<file path="src/rtl/axis_fifo_pkt_if.sv">
// AXI-Stream channel bundle: data word, end-of-packet marker and valid/ready handshake.
// No latency; this is pure wiring.
// Backpressure is carried by TReady, which the receiving side drives.
interface axis_fifo_pkt_if #(
  parameter int width = 8
) ();
  logic [width-1:0] TData;
  logic             TValid;
  logic             TLast;
  logic             TReady;

  // Producer side drives the word; consumer side answers with TReady.
  modport master (output TData, output TValid, output TLast, input TReady);
  modport slave  (input TData, input TValid, input TLast, output TReady);
endinterface

</file>
<file path="src/rtl/axis_fifo_pkt.sv">
// AXI-Stream FIFO with TLAST, registered FWFT output, level flags and optional store-and-forward.
// Latency: a word pushed into an empty FIFO is presented on M_TValid one cycle later.
// Backpressure: S_TReady drops only when full; a pop while full re-opens the input next cycle.
module axis_fifo_pkt #(
  parameter int depth               = 16,
  parameter int width               = 8,
  parameter int packet_mode         = 0,
  parameter int almost_full_thresh  = depth - 2,
  parameter int almost_empty_thresh = 2
) (
  input  logic                    CLK,
  input  logic                    Reset,
  axis_fifo_pkt_if.slave          s_axis,
  axis_fifo_pkt_if.master         m_axis,
  output logic [$clog2(depth):0]  count,
  output logic                    isEmpty,
  output logic                    isFull,
  output logic                    isAlmostFull,
  output logic                    isAlmostEmpty,
  output logic [$clog2(depth):0]  pktCount
);

  localparam int AW = $clog2(depth);
  localparam int CW = AW + 1;
  localparam logic [CW-1:0] DEPTH_C = CW'(depth);
  localparam logic [CW-1:0] AF_C    = CW'(almost_full_thresh);
  localparam logic [CW-1:0] AE_C    = CW'(almost_empty_thresh);

  typedef enum logic {IDLE = 1'b0, SEND = 1'b1} send_e;

  // Storage words are {TLast, TData}; the output register sits in front of this memory.
  logic [width:0]   mem [depth];
  logic [AW-1:0]    wr_ptr;
  logic [AW-1:0]    rd_ptr;
  logic             out_full;
  logic [width-1:0] out_dat;
  logic             out_last;
  logic [CW-1:0]    mem_cnt;
  logic             push;
  logic             pop;
  logic             load;
  logic             pkt_in;
  logic             pkt_out;
  logic             out_release;
  send_e            state_q;
  send_e            state_d;

  assign isEmpty       = (count == '0);
  assign isFull        = (count == DEPTH_C);
  assign isAlmostFull  = (count >= AF_C);
  assign isAlmostEmpty = (count <= AE_C);

  assign s_axis.TReady = !isFull && !Reset;
  assign m_axis.TData  = out_dat;
  assign m_axis.TLast  = out_last;

  assign push    = s_axis.TValid && s_axis.TReady;
  assign pop     = m_axis.TValid && m_axis.TReady;
  assign pkt_in  = push && s_axis.TLast;
  assign pkt_out = pop && m_axis.TLast;

  // Words still in memory exclude the one parked in the output register.
  assign mem_cnt = count - {{AW{1'b0}}, out_full};
  // Refill the output register when it empties or is popped; a word written this
  // same edge is not yet readable, which gives the one-cycle fall-through latency.
  assign load    = (!out_full || pop) && (mem_cnt != '0);

  // Memory write port; contents deliberately survive reset.
  always_ff @(posedge CLK) begin
    if (push) mem[wr_ptr] <= {s_axis.TLast, s_axis.TData};
  end

  // Pointers, occupancy and complete-packet count.
  always_ff @(posedge CLK) begin
    if (Reset) begin
      wr_ptr   <= '0;
      rd_ptr   <= '0;
      count    <= '0;
      pktCount <= '0;
    end else begin
      if (push) wr_ptr <= wr_ptr + 1'b1;
      if (load) rd_ptr <= rd_ptr + 1'b1;
      case ({push, pop})
        2'b10:   count <= count + 1'b1;
        2'b01:   count <= count - 1'b1;
        default: count <= count;
      endcase
      case ({pkt_in, pkt_out})
        2'b10:   pktCount <= pktCount + 1'b1;
        2'b01:   pktCount <= pktCount - 1'b1;
        default: pktCount <= pktCount;
      endcase
    end
  end

  // First-word-fall-through output register.
  always_ff @(posedge CLK) begin
    if (Reset) begin
      out_full <= 1'b0;
      out_dat  <= '0;
      out_last <= 1'b0;
    end else if (load) begin
      out_full <= 1'b1;
      {out_last, out_dat} <= mem[rd_ptr];
    end else if (pop) begin
      out_full <= 1'b0;
    end
  end

  // Sending-state register.
  always_ff @(posedge CLK) begin
    if (Reset) state_q <= IDLE;
    else       state_q <= state_d;
  end

  // Enter SEND once a packet's first word is shown; leave when its TLAST pops.
  always_comb begin
    state_d = state_q;
    case (state_q)
      IDLE:    if (m_axis.TValid && !pkt_out) state_d = SEND;
      SEND:    if (pkt_out) state_d = IDLE;
      default: state_d = IDLE;
    endcase
  end

  // Output release: store-and-forward holds words back until a whole packet is in,
  // except when full (oversize packet) or while a packet is already streaming.
  always_comb begin
    out_release   = (packet_mode == 0) || (pktCount != '0) || isFull || (state_q == SEND);
    m_axis.TValid = out_full && out_release;
  end

endmodule

</file>
<file path="src/flat_wrapper.sv">
// flat-port wrapper written by rule: the top's interface ports become plain ports
module axis_fifo_pkt_flat 
#(
  parameter int depth               = 16,
  parameter int width               = 8,
  parameter int packet_mode         = 0,
  parameter int almost_full_thresh  = depth - 2,
  parameter int almost_empty_thresh = 2
)
  (CLK, Reset, count, isEmpty, isFull, isAlmostFull, isAlmostEmpty, pktCount, s_axis_TData, s_axis_TValid, s_axis_TLast, s_axis_TReady, m_axis_TData, m_axis_TValid, m_axis_TLast, m_axis_TReady);
  axis_fifo_pkt_if #(.width(width)) s_axis_i ();
  axis_fifo_pkt_if #(.width(width)) m_axis_i ();
  input  logic CLK;
  input  logic Reset;
  output logic [$clog2(depth):0] count;
  output logic isEmpty;
  output logic isFull;
  output logic isAlmostFull;
  output logic isAlmostEmpty;
  output logic [$clog2(depth):0] pktCount;
  input wire logic [$bits(s_axis_i.TData)-1:0] s_axis_TData;
  input wire logic [$bits(s_axis_i.TValid)-1:0] s_axis_TValid;
  input wire logic [$bits(s_axis_i.TLast)-1:0] s_axis_TLast;
  output wire logic [$bits(s_axis_i.TReady)-1:0] s_axis_TReady;
  output wire logic [$bits(m_axis_i.TData)-1:0] m_axis_TData;
  output wire logic [$bits(m_axis_i.TValid)-1:0] m_axis_TValid;
  output wire logic [$bits(m_axis_i.TLast)-1:0] m_axis_TLast;
  input wire logic [$bits(m_axis_i.TReady)-1:0] m_axis_TReady;
  assign s_axis_i.TData = s_axis_TData;
  assign s_axis_i.TValid = s_axis_TValid;
  assign s_axis_i.TLast = s_axis_TLast;
  assign s_axis_TReady = s_axis_i.TReady;
  assign m_axis_TData = m_axis_i.TData;
  assign m_axis_TValid = m_axis_i.TValid;
  assign m_axis_TLast = m_axis_i.TLast;
  assign m_axis_i.TReady = m_axis_TReady;
  axis_fifo_pkt #(.depth(depth), .width(width), .packet_mode(packet_mode), .almost_full_thresh(almost_full_thresh), .almost_empty_thresh(almost_empty_thresh)) u_core (.CLK(CLK), .Reset(Reset), .s_axis(s_axis_i), .m_axis(m_axis_i), .count(count), .isEmpty(isEmpty), .isFull(isFull), .isAlmostFull(isAlmostFull), .isAlmostEmpty(isAlmostEmpty), .pktCount(pktCount));
endmodule
</file>
<file path="config.mk">
export PLATFORM = ihp-sg13g2
export DESIGN_NAME = axis_fifo_pkt_flat
export DESIGN_NICKNAME = d
export VERILOG_FILES = /design/src/rtl/axis_fifo_pkt_if.sv /design/src/rtl/axis_fifo_pkt.sv /design/src/flat_wrapper.sv
export SDC_FILE = /design/constraint.sdc
export NUM_CORES = 1
export LEC_CHECK = 0
export ABC_AREA = 1
export ABC_CLOCK_PERIOD_IN_PS = 2400
export BUFFER_PORTS_ARGS = -buffer_cell sg13g2_buf_2
export CAP_MARGIN = 20
export CORE_MARGIN = 20
export CORE_UTILIZATION = 65
export CTS_CLUSTER_SIZE = 6
export DETAILED_ROUTE_END_ITERATION = 8
export HOLD_SLACK_MARGIN = 0.1
export PLACE_DENSITY = 0.95
export REMOVE_ABC_BUFFERS = 1
export SKIP_LAST_GASP = 1
export SLEW_MARGIN = 5
export SYNTH_ARGS = -nofsm -noshare
export SYNTH_HDL_FRONTEND = slang
export SYNTH_SLANG_ARGS = --single-unit
</file>
<file path="constraint.sdc">
create_clock -name CLK -period 2.4 [get_ports CLK]
set_clock_uncertainty 0.05 [all_clocks]
set_input_delay 0.48 -clock CLK [delete_from_list [all_inputs] [get_ports CLK]]
set_output_delay 0.48 -clock CLK [all_outputs]
set_load 0.01 [all_outputs]
</file>
==> impl_metrics.py, run 1 <==
metrics = {
    "route": {
        "drtIter0Drc": 722,
        "ant_nets": 0,
        "firstDrtPassIters": 4,
        "viasPerCell": 6.412,
        "drc": 0,
        "dr_total_vias": 7945,
        "wl_um": 33120,
        "wl_per_cell_um": 26.73,
    },
    "finish": {
        "n_antenna_cell": 0,
        "final_common_cell": "nand2_1",
        "area_growth_pct": 20.56,
        "drive_gt1_share_pct": 8.878,
        "fillers": 811,
        "num-nets-final": 1242,
        "multiInputGateArea_um2": 5706,
        "final_cell_mix": "nand2_1, dfrbpq_1, tiehi",
        "seqCellArea_um2": 8426,
    },
    "timing": {
        "rsz0062_at_grt": "no",
        "period_needed_ns": 2.057,
        "drv_fanout": 1,
        "fin_crit_sh_pct": 85.72,
        "worst_pin_slew_ns": 0.4774,
        "slew_violations": 0,
        "finalHoldViolations": 0,
        "setup_slack_ns": 0.3427,
        "fmax_ghz": 0.4861,
        "tns_ns": 0,
        "setup_viol": 0,
        "relSlewSlack_pct": 80.96,
    },
    "cts": {
        "postCtsSetupRepairBufs": 0,
        "cts_tree": "done",
        "cts_buffer_depth": 3,
        "cts_num_sinks": 172,
        "htree_levels": 5,
        "ctsHoldBuffers": 0,
        "ctsRootBufferMaster": "buf_8",
        "clk_latency_ns": 0.39,
        "cts_buffers": 49,
        "cts_resized": 0,
        "clkTransAtPathRegs_ns": 0.03,
    },
    "worst_setup_path": {
        "critical_path.max_stage_delay_ns": 0.35,
        "worstPathMaxFanout": 8,
        "start_kind": "register",
        "crit_path_cell_trace": "inv_4 -> nand3_1 -> nand3_1 -> nor3_1 -> nand2_1 -> buf_1 -> nand2_1 -> o21ai_1",
        "path_class": "reg2reg",
        "crit_path_end_kind": "register",
        "path_buf_inv": 2,
        "cp.required_ns": 2.60,
        "crit_path_top_delay_cell": "nand2_1",
        "critPathTopFamily": "simple AND/OR/NAND/NOR gates",
        "regToRegSetupSlack_ns": 0.34,
        "worstPathArrival_ns": 2.26,
    },
    "pwr": {
        "intPower_uw": 6488,
        "combPwrFrac_pct": 12.7,
        "sw_frac_of_total_pct": 21.56,
        "power_uw": 8272,
        "powerDensity_nw_per_um2": 454.0,
        "switchingPower_uw": 1784,
        "seq_power_share_pct": 51.3,
        "p_leak_uw": 0.3974,
        "ir_worst_vdd_mv": 11.58,
        "clkPwrFrac_pct": 36.0,
    },
    "floorplanning": {
        "core_um2": 22430,
        "fp-row-count": 39,
        "tapCellCount": 0,
        "start_util_pct": 67.38,
        "die_w_um": 192.5,
        "die_h_um": 192.5,
        "die_area_um2": 37050,
        "ios": 38,
    },
    "run_status": {
        "violations": "fanout limit",
        "status": "finished, violations left",
    },
    "yosys": {
        "yosys_warnings": 1,
        "ys_seq_area_share_pct": 55.75,
        "avgSynthCellArea_um2": 15.88,
        "synthTopCellsByArea": "dfrbpq_1, o21ai_1, nand2_1",
        "synth_cells": 952,
        "synth_top_cell_by_area": "dfrbpq_1",
        "ys_seq_elements": 172,
        "ys_types": 29,
        "syn_area_um2": 15110,
        "yosys.area.top_type_share_pct": 55.75,
    },
    "global_route": {
        "grt_pass1_vias": 7562,
        "grt_first_pass_wirelength_um": 51920,
        "grt.total_usage_pct": 12.16,
        "grt_max_degree": 17,
        "grt.overflow.total": 0,
        "antenna_found_initial": 0,
    },
    "place": {
        "place_ws_ns": 0.3656,
        "gp_congestion": 0.4739,
        "place.port_buffers": 37,
        "dp_hpwl_um": 21510,
    },
    "hold_path": {
        "worstHoldPathType": "in2reg",
    },
    "flow_run": {
        "max_cap_violations": 0,
    },
}
[stage by stage]
step	hold slack [ns]	cell area (um^2)	instances	utilization (%)
after CTS	0.2015	18220	1239	81.23
after global routing	0.1716	18220	1239	81.23
final	0.2129	18220	1239	81.23
after global placement	0.2246	16650	1178	74.24
after detailed placement	0.2304	16650	1178	74.24
after floorplan	0.2157	15660	1051	-
[state kept, by name (all words and copies together) (netlist names)]
register	cells
u_core.m_axis.TLast	1
u_core.wr_ptr	4
u_core.count	5
u_core.pktCount	5
u_core.mem	144
u_core.m_axis.TData	8
u_core.m_axis.TValid	1
u_core.rd_ptr	4
[metal layers]
metal   wire length, um  share of wire (%)  up-vias  global-route usage (%)
Metal1                -                  -     3697                       -
Metal2            16710                 50     3669                   32.78
Metal3            13070                 39      560                   16.92
Metal4             3214                9.7       19                  0.8754
Metal5              115               0.35        -                       0
[cell usage after synthesis, drive strengths merged]
master / number
nand2: 200
dfrbpq: 172
o21ai: 159
nand3: 82
buf: 72
nand2b: 62
a21oi: 59
nor2: 56
inv: 44
nor3: 13
a22oi: 11
a221oi: 9
nor2b: 4
xnor2: 3
and2: 2
nand4: 1
nor4: 1
or2: 1
tiehi: 1
[worst paths after layout]
kind,start,depth (start not counted),to
worst min register to register,u_core.mem[4][3]$_DFFE_PP_,2,u_core.mem[4][3]$_DFFE_PP_
worst min-delay path,Reset,2,u_core.m_axis.TValid$_SDFFE_PP0P_
worst max-delay path,u_core.count[0]$_SDFFE_PP0P_,8,u_core.mem[1][6]$_DFFE_PP_
worst max register to register,u_core.count[0]$_SDFFE_PP0P_,8,u_core.mem[1][6]$_DFFE_PP_
[worst reg2reg max path: stages, from the launching register on]
cell	delay, ns
dfrbpq_1	0.30
inv_4	0.06
nand3_1	0.10
nand3_1	0.34
nor3_1	0.30
nand2_1	0.35
buf_1	0.22
nand2_1	0.10
o21ai_1	0.09
[power groups by stage]
stage               Clock [uW]  Sequential, uW  Combinational (uW)
global placement             0            4270                 937
floorplan                    0            4280                 587
finish                    2980            4250                1050
CTS                       2970            4240                1020
detailed placement           0            4270                 974
global route              3100            4260                1150
[cell families (layout without fill, tap and decap cells)]
| kind of cell | Yosys count | count (layout) | share of synthesized area [%] |
|---|---|---|---|
| buf+inv | 116 | 232 | 6.447 |
| other cells | 1 | 172 | 0.04802 |
| xor+xnor | 3 | 3 | 0.2881 |
| flops | 172 | 172 | 55.75 |
| compound gates | 238 | 238 | 14.78 |
| simple gates | 422 | 422 | 22.69 |
[area by class of cell]
type | instances | share of cell area [%]
sequential | 172 | 46.24
multi-input combinational | 663 | 31.32
clock buffer | 49 | 8.255
tie | 172 | 6.851
timing repair buffer | 127 | 5.457
inverter | 44 | 1.523
clock inverter | 12 | 0.3585
(Power assumes the default switching activity.)
==> run 2, diff against run 1 <==
Settings changed: CELL_PAD_IN_SITES_DETAIL_PLACEMENT from default to 1, CELL_PAD_IN_SITES_GLOBAL_PLACEMENT from default to 1, CORE_UTILIZATION 65 to 53.
==> impl_metrics.py, run 2 (same netlist as run 1, synthesis figures left out) <==
metrics = {
    "cts": {
        "htree_levels": 5,
        "cts_buffer_depth": 3,
        "clk_latency_ns": 0.38,
        "postCtsSetupRepairBufs": 0,
        "cts_resized": 0,
        "cts_buffers": 49,
        "ctsRootBufferMaster": "buf_8",
        "cts_tree": "done",
        "ctsHoldBuffers": 0,
        "clkTransAtPathRegs_ns": 0.03,
        "cts_num_sinks": 172,
    },
    "global_route": {
        "grt_max_degree": 17,
        "grt_pass1_vias": 7869,
        "grt.total_usage_pct": 11.10,
        "antenna_found_initial": 0,
        "grt.overflow.total": 0,
        "grt_first_pass_wirelength_um": 56460,
    },
    "timing": {
        "whs_ns": 0.2400,
        "fmax_ghz": 0.4770,
        "period_needed_ns": 2.096,
        "slew_violations": 0,
        "rsz0062_at_grt": "no",
        "relSlewSlack_pct": 81.39,
        "finalHoldViolations": 0,
        "drv_fanout": 1,
        "setup_viol": 0,
        "worst_pin_slew_ns": 0.4666,
        "tns_ns": 0,
        "setup_slack_ns": 0.3037,
        "fin_crit_sh_pct": 87.35,
    },
    "route": {
        "wl_per_cell_um": 29.33,
        "dr_total_vias": 7607,
        "viasPerCell": 6.130,
        "wl_um": 36400,
        "metal4_wirelength_um": 2245,
        "wl_metal2_um": 19920,
        "wl_metal3_um": 14180,
        "drc": 0,
        "ant_nets": 0,
        "drtIter0Drc": 429,
        "firstDrtPassIters": 5,
    },
    "finish": {
        "fillers": 1813,
        "fin_area_um2": 18230,
        "num-nets-final": 1244,
        "top_register": "u_core.mem",
        "n_antenna_cell": 0,
        "drive_gt1_share_pct": 8.783,
        "area_growth_pct": 20.65,
        "final_cell_mix": "nand2_1, dfrbpq_1, tiehi",
        "final_common_cell": "nand2_1",
        "multiInputGateArea_um2": 5706,
        "seqCellArea_um2": 8426,
        "largest_reg_flops": 144,
    },
    "pwr": {
        "ir_worst_vdd_mv": 5.950,
        "p_leak_uw": 0.5308,
        "powerDensity_nw_per_um2": 455.0,
    },
    "floorplanning": {
        "die_h_um": 208.9,
        "tapCellCount": 0,
        "ios": 38,
        "fp-row-count": 43,
        "die_w_um": 208.9,
        "die_area_um2": 43630,
        "core_um2": 27380,
        "start_util_pct": 55.19,
    },
    "place": {
        "place_ws_ns": 0.2808,
        "post_dp_cell_area_um2": 16670,
        "place.port_buffers": 37,
        "dp_hpwl_um": 24370,
        "gp_congestion": 0.4871,
    },
    "run_status": {
        "status": "finished, violations left",
        "violations": "fanout limit",
    },
    "flow_run": {
        "max_cap_violations": 0,
    },
    "hold_path": {
        "hold_depth": 2,
        "worstHoldPathType": "reg2reg",
    },
    "worst_setup_path": {
        "path_class": "reg2reg",
        "start_kind": "register",
        "cp.required_ns": 2.59,
        "r2r_cells": 10,
        "crit_path_end_kind": "register",
        "worstPathMaxFanout": 8,
        "worstPathArrival_ns": 2.28,
    },
}
run 2: changes by cell type in the layout (fill, tap and decap cells not counted), sizes merged:
cell,change
buf,+2
run 2: final cells by class:
cell class	instances	share of cell area [%]
Clock buffer	49	8.249
Clock inverter	12	0.3582
Inverter	44	1.522
Multi-Input combinational cell	663	31.29
Sequential cell	172	46.21
Tie cell	172	6.846
Timing Repair Buffer	129	5.522
run 2: per-stage QoR:
step | instances | utilization [%] | total power [uW]
floorplan | 1051 | - | 4869
global placement | 1180 | 60.86 | 5235
detailed placement | 1180 | 60.86 | 5283
CTS | 1241 | 66.59 | 8295
global route | 1241 | 66.59 | 8577
finish | 1241 | 66.59 | 8297
run 2: per-layer routing:
metal / part of all wire (%) / vias to the layer above / GRT usage, %
Metal1: - / 3700 / -
Metal4: 6.2 / 6 / 1.077
Metal3: 39 / 289 / 15.49
Metal2: 55 / 3612 / 29.62
Metal5: 0.18 / - / 0
run 2: final timing paths:
kind	startpoint	to	slack, ns
worst max-delay path	u_core.count[0]$_SDFFE_PP0P_	u_core.mem[7][1]$_DFFE_PP_	0.30
worst min-delay path	u_core.mem[9][4]$_DFFE_PP_	u_core.mem[9][4]$_DFFE_PP_	0.24
worst min register to register	u_core.mem[9][4]$_DFFE_PP_	u_core.mem[9][4]$_DFFE_PP_	0.24
worst max register to register	u_core.count[0]$_SDFFE_PP0P_	u_core.mem[7][1]$_DFFE_PP_	0.30
run 2: critical path: stages, from the launching register on:
cell and delay, ns:
dfrbpq_1 0.29, inv_4 0.06, nand3_1 0.09, nand3_1 0.31
nor2_1 0.21, inv_1 0.11, nor2_1 0.18, nand2_1 0.28
buf_1 0.20, nand2_1 0.09, o21ai_1 0.09
run 2: where the power goes:
group	total [uW]	switching (uW)	internal, uW
Clock	2980	989	1990
Sequential	4240	99.1	4150
Combinational	1070	720	351
Total	8300	1810	6490
